===== src/rtl/seg_scan_driver.sv =====
// Time-multiplexed 7-segment scan driver: one digit lit per slot, dark guard at slot start, per-frame snapshot.
// Latency: outputs registered, one cycle after the edge that samples en; no backpressure, free-running once enabled.
module seg_scan_driver #(
    parameter int DIGIT_CNT   = 3,
    parameter int SCAN_DIV    = 50000,
    parameter int BLANK_CYC   = 500,
    parameter bit SEG_ACT_LOW = 1'b0,
    parameter bit DIG_ACT_LOW = 1'b0
) (
    input  logic                   clk,
    input  logic                   rst,
    input  logic                   en,
    input  logic [DIGIT_CNT*7-1:0] seg_in,
    input  logic [DIGIT_CNT-1:0]   dp_in,
    output logic [6:0]             seg_out,
    output logic                   dp_out,
    output logic [DIGIT_CNT-1:0]   dig_sel,
    output logic                   frame_done
);

    localparam int SW = $clog2(SCAN_DIV);
    localparam int DW = (DIGIT_CNT > 1) ? $clog2(DIGIT_CNT) : 1;
    localparam logic [SW-1:0] SLOT_LAST = SW'(SCAN_DIV - 1);
    localparam logic [SW-1:0] BLANK_AT  = SW'(BLANK_CYC);
    localparam logic [DW-1:0] DIG_LAST  = DW'(DIGIT_CNT - 1);

    typedef enum logic [1:0] {IDLE, BLANK, SHOW} state_t;

    state_t                 state, nxt_state;
    logic [SW-1:0]          slot_cnt, nxt_slot;
    logic [DW-1:0]          dig_idx, nxt_dig;
    logic [DIGIT_CNT*7-1:0] snap_seg, nxt_snap_seg;
    logic [DIGIT_CNT-1:0]   snap_dp, nxt_snap_dp;
    logic                   load;

    logic [6:0]             seg_q, seg_n;
    logic                   dp_q, dp_n;
    logic [DIGIT_CNT-1:0]   dig_q, dig_n;
    logic                   fd_q, fd_n;

    always_comb begin
        nxt_state = state;
        nxt_slot  = slot_cnt;
        nxt_dig   = dig_idx;
        load      = 1'b0;
        if (!en) begin
            nxt_state = IDLE;
            nxt_slot  = '0;
            nxt_dig   = '0;
        end else begin
            case (state)
                IDLE: begin
                    nxt_slot  = '0;
                    nxt_dig   = '0;
                    load      = 1'b1;
                    nxt_state = (BLANK_CYC == 0) ? SHOW : BLANK;
                end
                BLANK, SHOW: begin
                    if (slot_cnt == SLOT_LAST) begin
                        nxt_slot  = '0;
                        nxt_state = (BLANK_CYC == 0) ? SHOW : BLANK;
                        if (dig_idx == DIG_LAST) begin
                            nxt_dig = '0;
                            load    = 1'b1;
                        end else begin
                            nxt_dig = dig_idx + DW'(1);
                        end
                    end else begin
                        nxt_slot = slot_cnt + SW'(1);
                        if (state == BLANK && nxt_slot == BLANK_AT)
                            nxt_state = SHOW;
                    end
                end
                default: nxt_state = IDLE;
            endcase
        end
    end

    // Outputs are derived from next-state values so they register in step with the state they describe.
    always_comb begin
        nxt_snap_seg = load ? seg_in : snap_seg;
        nxt_snap_dp  = load ? dp_in  : snap_dp;
        seg_n = '0;
        dp_n  = 1'b0;
        dig_n = '0;
        for (int i = 0; i < DIGIT_CNT; i++) begin
            if (nxt_state == SHOW && nxt_dig == DW'(i)) begin
                seg_n    = nxt_snap_seg[i*7 +: 7];
                dp_n     = nxt_snap_dp[i];
                dig_n[i] = 1'b1;
            end
        end
        fd_n = (nxt_state != IDLE) && (nxt_slot == SLOT_LAST) && (nxt_dig == DIG_LAST);
    end

    always_ff @(posedge clk or posedge rst) begin
        if (rst) begin
            state    <= IDLE;
            slot_cnt <= '0;
            dig_idx  <= '0;
            snap_seg <= '0;
            snap_dp  <= '0;
            seg_q    <= '0;
            dp_q     <= 1'b0;
            dig_q    <= '0;
            fd_q     <= 1'b0;
        end else begin
            state    <= nxt_state;
            slot_cnt <= nxt_slot;
            dig_idx  <= nxt_dig;
            snap_seg <= nxt_snap_seg;
            snap_dp  <= nxt_snap_dp;
            seg_q    <= seg_n;
            dp_q     <= dp_n;
            dig_q    <= dig_n;
            fd_q     <= fd_n;
        end
    end

    assign seg_out    = seg_q ^ {7{SEG_ACT_LOW}};
    assign dp_out     = dp_q ^ SEG_ACT_LOW;
    assign dig_sel    = dig_q ^ {DIGIT_CNT{DIG_ACT_LOW}};
    assign frame_done = fd_q;

endmodule


===== config.mk =====
export PLATFORM = asap7
export DESIGN_NAME = seg_scan_driver
export DESIGN_NICKNAME = d
export VERILOG_FILES = /design/src/rtl/seg_scan_driver.sv
export SDC_FILE = /design/constraint.sdc
export NUM_CORES = 1
export LEC_CHECK = 0
export BUFFER_PORTS_ARGS = -buffer_cell BUFx2_ASAP7_75t_R
export CAP_MARGIN = 20
export CORE_ASPECT_RATIO = 0.8
export CORE_MARGIN = 1.2
export CORE_UTILIZATION = 45
export CORNER = BC
export CTS_CLUSTER_DIAMETER = 8
export CTS_CLUSTER_SIZE = 40
export DETAILED_ROUTE_END_ITERATION = 12
export GPL_TIMING_DRIVEN = 0
export PLACE_DENSITY = 0.8
export SYNTH_ARGS = -nofsm -noshare
export SYNTH_HDL_FRONTEND = slang
export SYNTH_SLANG_ARGS = --single-unit
export TNS_END_PERCENT = 20

===== constraint.sdc =====
# times in ps, capacitances in fF
create_clock -name clk -period 296 [get_ports clk]
set_clock_uncertainty 5 [all_clocks]
set_input_delay 29.6 -clock clk [delete_from_list [all_inputs] [get_ports clk]]
set_output_delay 29.6 -clock clk [all_outputs]
set_load 3 [all_outputs]

Word-level counts from Yosys, hierarchy flattened. Index checks and enable logic that the tools add are counted.

Reduce and logical (&&, ||, !) cells: 10. Equality and inequality tests: 9. Add/sub/neg operators: 2. Mux-type cells: 26.

Operators by type and width (number): 16-bit == test (second input constant) (2); 16-bit 2-to-1 mux (2); 16-bit one-hot mux with 2 select lines (1); 21-bit 2-to-1 mux (1); 7-bit 2-to-1 mux (3); 16-bit by 1-bit adder with 16-bit output (second input constant) (1); 16-bit by 9-bit == test with 1-bit output (second input constant) (1); 2-bit 2-to-1 mux (6); 1-bit 2-to-1 mux (9); 2-bit == test (second input constant) (4); 2-bit one-hot mux with 2 select lines (2); 1-bit logical AND (6); 2-bit by 1-bit == test with 1-bit output (second input constant) (2); 2-bit zero test (2); 3-bit 2-to-1 mux (1); 2-bit by 1-bit adder with 2-bit output (second input constant) (1); 1-bit one-hot mux with 2 select lines (1); 2-bit nonzero test (1); 2-bit OR reduction (1).

Logic and storage cells: 56. Flip-flop bits (word level): 56. Output and inout bits: 12. Input bits: 27.

Longest topological paths before layout. Gate-level depths: netlist of run 1.

Word-level depth: 12. Mapped depth: 11. Gate-level depth less buffers: 7.

Worst setup path after synthesis of run 1. No wires, ideal clock.

Path kind: reg2reg. Start: register slot_cnt[3]. End: register dp_q (netlist: dp_out). Buffers on the path: 2. Cell stages (with the launch flop): 10. Setup slack: -2.9 ps. Required time: 276.2 ps. Library setup time: 14.8 ps. Data arrival time: 279.0 ps. Path through: DFFASRHQNx1 > OR4x2 > OR4x2 > OR5x1 > BUFx6f > AOI21x1 > BUFx6f > OA21x2 > AND3x1 > AO221x2.

RTL lines: start, declared (RTL line 30) `logic [SW-1:0] slot_cnt, nxt_slot;`; start signal, assigned (RTL line 109) `slot_cnt <= nxt_slot;`; 16-bit == test (RTL line 59) `if (slot_cnt == SLOT_LAST) begin`; 1-bit 2-to-1 mux (RTL line 59); 1-bit one-hot mux with 2 select lines (RTL line 51) `case (state)`; 1-bit 2-to-1 mux (RTL line 46) `if (!en) begin`; 3-bit 2-to-1 mux (RTL line 82) `nxt_snap_dp = load ? dp_in : snap_dp;`; via nxt_snap_dp[2] (RTL line 33) `logic [DIGIT_CNT-1:0] snap_dp, nxt_snap_dp;`; 1-bit 2-to-1 mux (RTL line 87) `if (nxt_state == SHOW && nxt_dig == DW'(i)) begin`; via dp_n (RTL line 37) `logic dp_q, dp_n;`; end signal, assigned (RTL line 114) `dp_q <= dp_n;`; end, declared (RTL line 37).

The timed path passes the listed nets, and every way through them passes these cells.

Worst setup path in the final report of run 1.
Start: register slot_cnt[0]. End: register seg_q[2] (netlist: seg_out[2]).

RTL lines: 16-bit == test (RTL line 59); 1-bit 2-to-1 mux (RTL line 59); 1-bit one-hot mux with 2 select lines (RTL line 51); 1-bit 2-to-1 mux (RTL line 46); 21-bit 2-to-1 mux (RTL line 81) `nxt_snap_seg = load ? seg_in : snap_seg;`; via nxt_snap_seg[9] (RTL line 32) `logic [DIGIT_CNT*7-1:0] snap_seg, nxt_snap_seg;`; 7-bit 2-to-1 mux (2 in series) (RTL line 87); via seg_n[2] (RTL line 36) `logic [6:0] seg_q, seg_n;`; end signal, assigned (RTL line 113) `seg_q <= seg_n;`; end, declared (RTL line 36).

The timed path passes the listed nets, and every way through them passes these cells.

==> flow_metrics.py, run 1 <==
metrics = {
    "placed_design": {
        "gp_congestion": 0.5563,
        "dp_slack_ps": -15.45,
        "place_hpwl_um": 698.5,
        "io_buffers": 37,
    },
    "global_routing": {
        "overflow": 0,
        "grt_max_degree": 23,
        "grt_pass1_wl_mm": 1.562,
        "grt_pass1_vias": 3273,
        "grt.total_usage_pct": 7.481,
    },
    "clock_tree": {
        "cts_buffers": 5,
        "cts_sinks": 56,
        "cts_tree": "built",
        "cts-root-buf": "BUFx4",
        "clockBufferDepth": 2,
        "path_clk_slew_ps": 24,
        "clk_latency_ps": 45,
        "htree_levels": 2,
    },
    "route": {
        "drt-initial-drc-count": 169,
        "route.detailed.drc": 0,
        "route.m3.wl_um": 466,
        "wl_m4_um": 106,
        "routed_wl_um": 983,
        "ant_nets": 0,
        "dr.pass1.iters": 4,
        "via_per_inst": 6.811,
        "dr_total_vias": 3528,
        "drt-m2-wl_um": 372,
        "wire_per_inst_um": 1.898,
    },
    "synth": {
        "synth_commonest_cells": "56 x DFFASRHQNx1, 38 x INVx1, 23 x NOR2x1, 21 x AND3x1, 18 x OA21x2",
        "synth_comb_area_leader": "compound AO/OA/AOI/OAI gates",
        "ys_types": 31,
        "synthSimpleGateAreaFrac_pct": 20.78,
        "async_reset_ff_share_pct": 100.0,
        "synthesis.area_um2": 45.88,
        "ys_warn_count": 1,
        "ys_top_cells_by_area": "DFFASRHQNx1 46%, NOR2x1 4.4%, AO211x2 4.1%, AND3x1 4.0%, OA21x2 4.0%",
        "synth-adder-area-share_pct": 0,
        "synth_compound_area_share_pct": 22.62,
        "yosysTopAreaCellShare_pct": 46.27,
        "ys.flop_type": "DFFASRHQNx1",
        "syn_avg_cell_area_um2": 0.1480,
        "synth-xor-area-share_pct": 2.796,
        "syn_inst": 310,
        "ys_ff_latch": 56,
        "synth.most_common_cell": "DFFASRHQNx1",
        "synth_largest_area_cell": "DFFASRHQNx1",
        "ys_seq_area_share_pct": 46.27,
    },
    "worst_setup_path": {
        "crit_top_cell": "BUFx6f",
        "r2r-end": "seg_out[2]$_DFF_PP0_",
        "r2r_setup_slack_ps": -0.02,
        "cp.arrival_ps": 334,
        "criticalPathCategory": "flop to flop",
        "critPathLaunchType": "flop",
        "worstRegToRegCells": 11,
        "crit_slowest_cell": "DFFASRHQNx1",
        "critPathCaptureType": "flop",
        "max_stage_delay_ps": 45,
        "timing.rr.start": "slot_cnt[0]$_DFF_PP0_",
        "crit_chain": "BUFx6f > OR4x2 > OR4x2 > OR5x1 > BUFx6f > AOI21x1 > BUFx6f > BUFx6f > NOR2x1 > AO21x2 > AO221x2",
        "path_buf_inv": 4,
        "cp.required_ps": 334,
        "crit_family": "simple AND/OR/NAND/NOR gates",
        "worst-path-max-fanout": 10,
    },
    "finish": {
        "diodes": 0,
        "synthToLayoutAreaGrowth_pct": 26.38,
        "drive_above_1_share_pct": 42.07,
        "regArea_um2": 21.23,
        "multi_input_area_um2": 21.26,
        "nets": 480,
        "fillers": 451,
    },
    "die": {
        "die_x_um": 13.69,
        "start_util_pct": 47.28,
        "rows": 32,
        "die_area_um2": 156.5,
        "die_h_um": 11.43,
        "fp.coreArea_um2": 97.04,
        "ios": 39,
    },
    "sta": {
        "rsz0062_at_grt": "true",
        "slew-limit-headroom_pct": 72.96,
        "worst_pin_slew_ps": 86.54,
        "drv_slew": 0,
        "finalSetupViolCount": 1,
        "setup_slack_ps": -0.01935,
        "hold_violations": 0,
        "fmax_mhz": 3378,
        "min_period_ps": 296.0,
        "period_share_pct": 100.0,
    },
    "pwr": {
        "p_leak_nw": 29.89,
        "finalPower_mw": 0.4580,
        "power_density_nw_per_um2": 7899,
        "vdd_drop_max_mv": 3.807,
    },
    "run": {
        "drv_cap": 0,
    },
    "hold_path": {
        "hp-class": "input pin to flop",
        "hold_depth": 3,
        "holdPathEnd": "snap_seg[17]$_DFF_PP0_",
        "hp-start": "seg_in[17]",
    },
    "run_status": {
        "status": "complete, but fails checks",
        "violations": "setup timing",
    },
}
## registers in the layout, indices dropped and copies added, names as in the netlist
signal	count
dig_idx	2
snap_dp	3
dp_out	1
seg_out	7
dig_sel	3
frame_done	1
slot_cnt	16
state	2
snap_seg	21
## worst max-delay path by stage
stage          cells after the start              endpoint                  start  slack (ps)
2_1_floorplan                      9      dp_out$_DFF_PP0_  slot_cnt[3]$_DFF_PP0_           3
3_3_place_gp                       8  seg_out[3]$_DFF_PP0_  slot_cnt[3]$_DFF_PP0_         -14
3_5_place_dp                       8  seg_out[3]$_DFF_PP0_  slot_cnt[3]$_DFF_PP0_         -15
4_1_cts                           11  seg_out[0]$_DFF_PP0_  slot_cnt[0]$_DFF_PP0_         0.5
5_1_grt                           10  seg_out[5]$_DFF_PP0_  slot_cnt[0]$_DFF_PP0_          -3
6_report                          11  seg_out[2]$_DFF_PP0_  slot_cnt[0]$_DFF_PP0_       -0.02
## placed cells by master, fill, tap and decap left out, drive strengths merged, types with 5 or more instances in the layout
master	count
AND2	11
AND3	21
AND4	6
AO21	29
AO211	8
AO221	10
BUF	105
DFFASRHQN	56
INV	40
NAND2	8
NOR2	23
OA21	18
OAI21	7
OR2	8
OR3	12
OR4	8
TIEHI	56
XNOR2	5
## layer usage
metal	share of wire, %	GRT usage, %	vias up
M7	0	0	-
M6	0	0	0
M4	11	1.806	33
M3	47	14.18	259
M1	-	-	1304
M2	38	18.40	1932
M5	3.8	2.299	0
## cell families (layout without fill, tap and decap cells)
family,count (synthesis),in the layout
simple gates,104,104
compound gates,84,84
flops,56,56
other cells,1,56
xor+xnor,8,8
buf+inv,57,146
## where the power goes
group          total (mW)  switching, mW  internal (mW)
clock network       0.147         0.0987         0.0483
registers           0.216        0.00721          0.209
logic              0.0950         0.0478         0.0472
total               0.458          0.154          0.304
## layout make-up
cell class,instances,share of cell area [%]
Buffer,19,3.395
Tie cell,56,4.224
Inverter,38,2.866
Sequential cell,56,36.61
Clock buffer,5,0.8801
Multi-Input combinational cell,196,36.66
Tap cell,64,3.219
Clock inverter,3,0.8046
Timing Repair Buffer,81,11.34
## metrics by stage
step | setup TNS (ps) | hold slack, ps | instances | area [µm²] | utilization, %
floorplan | 0 | 30.38 | 365 | 48.29 | -
global route | -11.42 | 0.02738 | 518 | 57.98 | 59.75
finish | -0.01935 | 0.2977 | 518 | 57.98 | 59.75
detailed placement | -117.8 | 42.52 | 469 | 53.41 | 55.03
CTS | 0 | 0.03823 | 511 | 57.17 | 58.91
global placement | -102.0 | 42.25 | 466 | 52.85 | 54.46
## what timing repair did
item / in CTS / in global routing
setup buffers: 12 / 3
pin swaps: 2 / 2
gates resized for setup: 4 / 3
setup endpoints to repair: 9 / 8
gates cloned: 1 / 0
hold buffers: 21 / 4
endpoints found under the hold margin: 32 / 4
## worst reg2reg max path: cells and delay by family, from the launching register on
kind                   cells  stage delay [ps]
AO/OA/AOI/OAI              3               59
buffers and inverters      4               69
flip-flops                 1               45
AND/OR/NAND/NOR            4              116
(Power assumes the default switching activity.)
==> run 2, diff against run 1 <==
--- a/config.mk
+++ b/config.mk
@@ -5,6 +5,7 @@
 export SDC_FILE = /design/constraint.sdc
 export NUM_CORES = 1
 export LEC_CHECK = 0
+export ABC_AREA = 1
 export BUFFER_PORTS_ARGS = -buffer_cell BUFx2_ASAP7_75t_R
 export CAP_MARGIN = 20
 export CORE_ASPECT_RATIO = 0.8
==> run 2 against run 1 <==
The flow now finishes without violations. Setup slack improved by 5.1 ps. Design area rose by 6.3%. Maximum frequency is 1.7% higher. First-iteration DRC count decreased by 61%. Synthesized area up 8.6%. Non-clock buffer count fell by 9.
==> flow_metrics.py, run 2 <==
metrics = {
    "global_routing": {
        "grt.total_usage_pct": 7.224,
        "overflow": 0,
        "grt_pass1_vias": 3201,
        "grt_max_degree": 36,
        "grt_pass1_wl_mm": 1.542,
    },
    "synth": {
        "ys_warn_count": 1,
        "yosysTopAreaCellShare_pct": 42.60,
        "ys_types": 30,
        "async_reset_ff_share_pct": 100.0,
        "synth_commonest_cells": "56 x DFFASRHQNx1, 43 x NOR2x1, 41 x INVx1, 38 x NAND3x1, 34 x NAND2x1",
        "synthesis.area_um2": 49.83,
        "syn_avg_cell_area_um2": 0.1479,
        "ys_seq_area_share_pct": 42.60,
        "synth.most_common_cell": "DFFASRHQNx1",
        "synth_largest_area_cell": "DFFASRHQNx1",
        "ys.flop_type": "DFFASRHQNx1",
        "ys_ff_latch": 56,
        "ys_top_cells_by_area": "DFFASRHQNx1 43%, NAND3x1 12%, NOR2x1 7.5%, NAND2x1 6.0%, AOI21x1 4.7%",
        "syn_inst": 337,
    },
    "route": {
        "wl_m4_um": 102,
        "routed_wl_um": 961,
        "route.detailed.drc": 0,
        "via_per_inst": 6.266,
        "dr_total_vias": 3421,
        "drt-m2-wl_um": 354,
        "ant_nets": 0,
        "route.m3.wl_um": 462,
        "drt-initial-drc-count": 66,
        "dr.pass1.iters": 4,
        "wire_per_inst_um": 1.760,
    },
    "clock_tree": {
        "cts-root-buf": "BUFx4",
        "htree_levels": 2,
        "cts_tree": "built",
        "clk_latency_ps": 46,
        "path_clk_slew_ps": 24,
        "cts_buffers": 5,
        "clockBufferDepth": 2,
        "cts_sinks": 56,
    },
    "die": {
        "fp.coreArea_um2": 107.6,
        "die_x_um": 14.17,
        "die_area_um2": 167.3,
        "rows": 34,
        "start_util_pct": 46.33,
        "die_h_um": 11.81,
        "ios": 39,
    },
    "sta": {
        "period_share_pct": 98.29,
        "worst_pin_slew_ps": 77.15,
        "slew-limit-headroom_pct": 75.89,
        "hold_violations": 0,
        "fmax_mhz": 3437,
        "min_period_ps": 290.9,
        "finalSetupViolCount": 0,
        "drv_slew": 0,
        "hold_ws_ps": 1.179,
    },
    "worst_setup_path": {
        "crit_start": "slot_cnt[5]$_DFF_PP0_",
        "criticalPathCategory": "flop to flop",
        "worst-path-max-fanout": 10,
        "r2r_setup_slack_ps": 5,
        "critPathCaptureType": "flop",
        "crit_path_end": "seg_out[2]$_DFF_PP0_",
        "path_buf_inv": 2,
        "timing.rr.start": "slot_cnt[5]$_DFF_PP0_",
        "critPathLaunchType": "flop",
        "crit_chain": "NOR2x1 > NAND2x2 > NOR2x2 > NAND2x2 > XOR2x1 > NAND2x1 > NOR3x1 > NAND2x1 > AOI21x1 > BUFx6f > BUFx12f > NAND3x1 > NAND3x1",
        "worstRegToRegCells": 13,
        "crit_family": "simple AND/OR/NAND/NOR gates",
        "crit_slowest_cell": "DFFASRHQNx1",
        "cp.depth": 13,
        "max_stage_delay_ps": 58,
        "cp.required_ps": 324,
        "cp.arrival_ps": 319,
        "r2r-end": "seg_out[2]$_DFF_PP0_",
    },
    "hold_path": {
        "hp-class": "input pin to flop",
    },
    "run": {
        "drv_cap": 0,
    },
    "finish": {
        "regMostFlops": "snap_seg",
        "nets": 504,
        "final_area_um2": 61.63,
        "final_cell_mix": "68 x BUFx2, 56 x DFFASRHQNx1, 56 x TIEHIx1",
        "final_common_cell": "BUFx2",
        "drive_above_1_share_pct": 31.38,
        "largest_reg_flops": 21,
        "fin_util_pct": 57.29,
        "diodes": 0,
        "fillers": 511,
        "synthToLayoutAreaGrowth_pct": 23.67,
    },
    "pwr": {
        "p_leak_nw": 31.69,
        "power_density_nw_per_um2": 8247,
        "vdd_drop_max_mv": 3.323,
    },
    "placed_design": {
        "place_hpwl_um": 713.5,
        "gp_congestion": 0.5696,
        "io_buffers": 37,
        "placed_cell_area_um2": 57.26,
    },
    "run_status": {
        "status": "complete, no violations",
    },
}
## run 2: cell count changes in the layout (fill, tap and decap cells not counted), sizes merged, moves of 8 or more
cell,previous run,this run
AND2,11,22
AND3,21,2
AO21,29,6
AO211,8,0
AO221,10,0
AOI21,4,20
BUF,105,97
NAND2,8,39
NAND3,0,38
NOR2,23,47
OA21,18,10
OR3,12,2
## run 2: per-stage QoR
step / TNS (ps) / setup WS (ps) / total power, mW / instances
6_report: 0 / 5.059 / 0.5082 / 546
5_1_grt: -0.05859 / -0.05859 / 0.5242 / 546
4_1_cts: 0 / 3.098 / 0.5099 / 533
3_5_place_dp: 0 / 2.071 / 0.3427 / 498
3_3_place_gp: 0 / 4.811 / 0.3396 / 497
2_1_floorplan: 0 / 28.37 / 0.3242 / 392
## run 2: power breakdown
group / internal, mW / switching [mW]
Sequential: 0.232 / 0.0132
Clock: 0.0628 / 0.100
Combinational: 0.0397 / 0.0601
## run 2: cell type report
type / instances / area (µm²) / share of cell area (%)
multi-input cells: 223 / 25.19 / 40.88
tie cells: 56 / 2.449 / 3.974
plain buffers: 13 / 1.458 / 2.366
clock inverters: 2 / 0.4374 / 0.7097
clock buffers: 6 / 0.6853 / 1.112
repair buffers: 78 / 6.211 / 10.08
flip-flops and latches: 56 / 21.23 / 34.45
inverters: 44 / 1.983 / 3.217
well taps: 68 / 1.983 / 3.217
## run 2: kinds of logic (layout without fill, tap and decap cells)
logic type	Yosys count	count (layout)	share of synthesized area [%]
xor gates and xnor gates	5	5	1.697
and+or+nand+nor	163	163	36.28
buffers and inverters	57	143	6.875
AOI/OAI and AO/OA	55	55	12.46
other	1	56	0.08777
DFF	56	56	42.60
## run 2: how the worst min path moves through the flow
| stage | slack [ps] | cells after the start | to | from |
|---|---|---|---|---|
| floorplan | 29 | 2 | snap_dp[0]$_DFF_PP0_ | dp_in[0] |
| CTS | 0.1 | 3 | dig_idx[0]$_DFF_PP0_ | en |
| global placement | 34 | 1 | snap_seg[4]$_DFF_PP0_ | snap_seg[4]$_DFF_PP0_ |
| detailed placement | 34 | 1 | snap_seg[15]$_DFF_PP0_ | snap_seg[15]$_DFF_PP0_ |
| global route | 1 | 3 | dig_idx[0]$_DFF_PP0_ | en |
| finish | 1 | 3 | dig_idx[0]$_DFF_PP0_ | en |
## run 2: what timing repair did
item	in CTS	in global routing
pin swaps	0	7
hold buffers	25	0
resized for setup	0	1
endpoints found under the hold margin	45	0
setup endpoints to repair	2	8
setup buffers	2	13
## run 2: metal layers
| metal | vias up | share of wire (%) | global-route usage, % |
|---|---|---|---|
| M1 | 1298 | - | - |
| M2 | 1872 | 37 | 17.32 |
| M3 | 214 | 48 | 14.12 |
| M4 | 37 | 11 | 1.366 |
| M5 | 0 | 4.4 | 2.634 |
| M6 | 0 | 0 | 0 |
| M7 | - | 0 | 0 |
## run 2: tightest hold or removal path, stage by stage
cell and delay [ps]:
BUFx2 16, OAI21x1 11, INVx2 7
==> run 3, diff against run 2 <==
--- a/config.mk
+++ b/config.mk
@@ -6,7 +6,7 @@
 export NUM_CORES = 1
 export LEC_CHECK = 0
 export ABC_AREA = 1
-export BUFFER_PORTS_ARGS = -buffer_cell BUFx2_ASAP7_75t_R
+export BUFFER_PORTS_ARGS = -buffer_cell BUFx4_ASAP7_75t_R
 export CAP_MARGIN = 20
 export CORE_ASPECT_RATIO = 0.8
 export CORE_MARGIN = 1.2
==> run 3 against run 2 <==
Total power grew 0.40%. Register-to-register slack gained 3 ps. Global-route usage shrank 0.23 points. Design area grew 1.2%. Sequential power is essentially flat. Wire length shrank 3.9%. Maximum frequency grew 0.93%. Sequential share of layout area shrank 0.41 points. Critical path type unchanged. Sequential cell count is the same. Via count shrank 2.2%. Die area is the same. Utilization grew 0.69 points.
==> flow_metrics.py, run 3 (same netlist as run 2, synthesis figures left out) <==
metrics = {
    "run_status": {
        "status": "complete, no violations",
    },
    "sta": {
        "period_share_pct": 97.39,
        "min_period_ps": 288.3,
        "fmax_mhz": 3469,
        "rsz0062_at_grt": "false",
        "worst_pin_slew_ps": 80.72,
        "hold_ws_ps": 1.925,
        "drv_slew": 0,
        "hold_violations": 0,
        "slew-limit-headroom_pct": 74.77,
        "finalSetupViolCount": 0,
        "fin_setup_tns_ps": 0,
    },
    "clock_tree": {
        "clockBufferDepth": 2,
        "htree_levels": 2,
        "cts-root-buf": "BUFx4",
        "path_clk_slew_ps": 23,
        "cts_sinks": 56,
        "cts_tree": "built",
        "cts_buffers": 5,
        "clk_latency_ps": 45,
    },
    "die": {
        "die_h_um": 11.81,
        "rows": 34,
        "die_x_um": 14.17,
        "ios": 39,
        "die_area_um2": 167.3,
        "start_util_pct": 46.33,
        "fp.coreArea_um2": 107.6,
    },
    "finish": {
        "regMostFlops": "snap_seg",
        "diodes": 0,
        "synthToLayoutAreaGrowth_pct": 25.16,
        "final_area_um2": 62.37,
        "nets": 503,
        "fillers": 513,
        "fin_util_pct": 57.98,
        "drive_above_1_share_pct": 31.24,
        "largest_reg_flops": 21,
        "final_cell_mix": "56 x DFFASRHQNx1, 56 x TIEHIx1, 43 x NOR2x1",
    },
    "pwr": {
        "vdd_drop_max_mv": 2.707,
        "power_density_nw_per_um2": 8181,
        "p_leak_nw": 32.78,
        "finalPower_mw": 0.5103,
    },
    "global_routing": {
        "grt.total_usage_pct": 6.991,
        "grt_pass1_wl_mm": 1.493,
        "overflow": 0,
        "grt_pass1_vias": 3050,
        "grt_max_degree": 34,
    },
    "placed_design": {
        "place_hpwl_um": 698.7,
        "placed_cell_area_um2": 58.33,
        "io_buffers": 37,
        "gp_congestion": 0.5669,
    },
    "run": {
        "drv_cap": 0,
    },
    "worst_setup_path": {
        "crit_chain": "NOR2x1 > NAND2x2 > NOR2x2 > NAND2x2 > XOR2x1 > NAND2x1 > NOR3x1 > NAND2x1 > AOI21x1 > BUFx6f > BUFx12f > NAND3x1 > NAND3x1",
        "critPathCaptureType": "flop",
        "worst-path-max-fanout": 10,
        "critPathLaunchType": "flop",
        "max_stage_delay_ps": 57,
        "cp.arrival_ps": 316,
        "crit_slowest_cell": "DFFASRHQNx1",
        "cp.required_ps": 324,
        "criticalPathCategory": "flop to flop",
    },
    "route": {
        "routed_wl_um": 924,
        "ant_nets": 0,
        "route.m3.wl_um": 429,
        "wire_per_inst_um": 1.695,
        "dr.pass1.iters": 3,
        "wl_m4_um": 80,
        "highest_layer": "M5",
        "drt-initial-drc-count": 72,
        "route.detailed.drc": 0,
        "dr_total_vias": 3345,
        "drt-m2-wl_um": 378,
        "via_per_inst": 6.138,
    },
    "hold_path": {
        "hp-class": "input pin to flop",
    },
}
[run 3: layout make-up]
type                    count  area [µm²]  area share (%)
plain buffers              13       1.458           2.338
tie cells                  56       2.449           3.927
inverters                  44       1.983           3.179
well taps                  68       1.983           3.179
repair buffers             77       7.144           11.45
clock buffers               7      0.8602           1.379
flip-flops and latches     56       21.23           34.03
clock inverters             1     0.07290          0.1169
multi-input cells         223       25.19           40.39
[run 3: worst max-delay path, delay by kind of cell (launching register included)]
| kind | cells | cell delay (ps) |
|---|---|---|
| and+or+nand+nor | 9 | 132 |
| DFF | 1 | 57 |
| xor gates and xnor gates | 1 | 22 |
| buffers and inverters | 2 | 39 |
| AOI/OAI and AO/OA | 1 | 11 |
[run 3: repair_timing]
item / in CTS / in global routing
hold buffers: 23 / 2
hold endpoints to repair: 23 / 13
pin swaps: 0 / 6
setup buffers: 1 / 13
resized for setup: 0 / 1
endpoints found under the setup margin: 3 / 8
[run 3: worst paths after layout]
| check | startpoint | end | slack (ps) | cells past startpoint |
|---|---|---|---|---|
| max | slot_cnt[5]$_DFF_PP0_ | seg_out[2]$_DFF_PP0_ | 8 | 13 |
| min | en | dig_idx[0]$_DFF_PP0_ | 2 | 3 |
| max reg2reg | slot_cnt[5]$_DFF_PP0_ | seg_out[2]$_DFF_PP0_ | 8 | 13 |
| min reg2reg | snap_seg[17]$_DFF_PP0_ | snap_seg[17]$_DFF_PP0_ | 34 | 1 |
| max in group asynchronous | rst | snap_seg[14]$_DFF_PP0_ | 215 | 4 |
| min in group asynchronous | rst | seg_out[5]$_DFF_PP0_ | 9 | 3 |
[run 3: stage by stage]
stage	cells	setup WS, ps
floorplan	392	28.37
global placement	497	3.983
detailed placement	498	2.185
CTS	530	0.3934
global route	545	0.4180
finish	545	7.733
[run 3: layer usage]
layer	up-vias	global-route usage (%)
M7	-	0
M6	0	0
M5	0	2.482
M4	33	1.246
M3	177	13.24
M2	1839	17.40
M1	1296	-
[run 3: report_power, final]
| group | internal [mW] | total (mW) | switching, mW |
|---|---|---|---|
| logic | 0.0436 | 0.103 | 0.0596 |
| registers | 0.232 | 0.245 | 0.0129 |
| clock network | 0.0731 | 0.162 | 0.0889 |
| total | 0.349 | 0.510 | 0.162 |
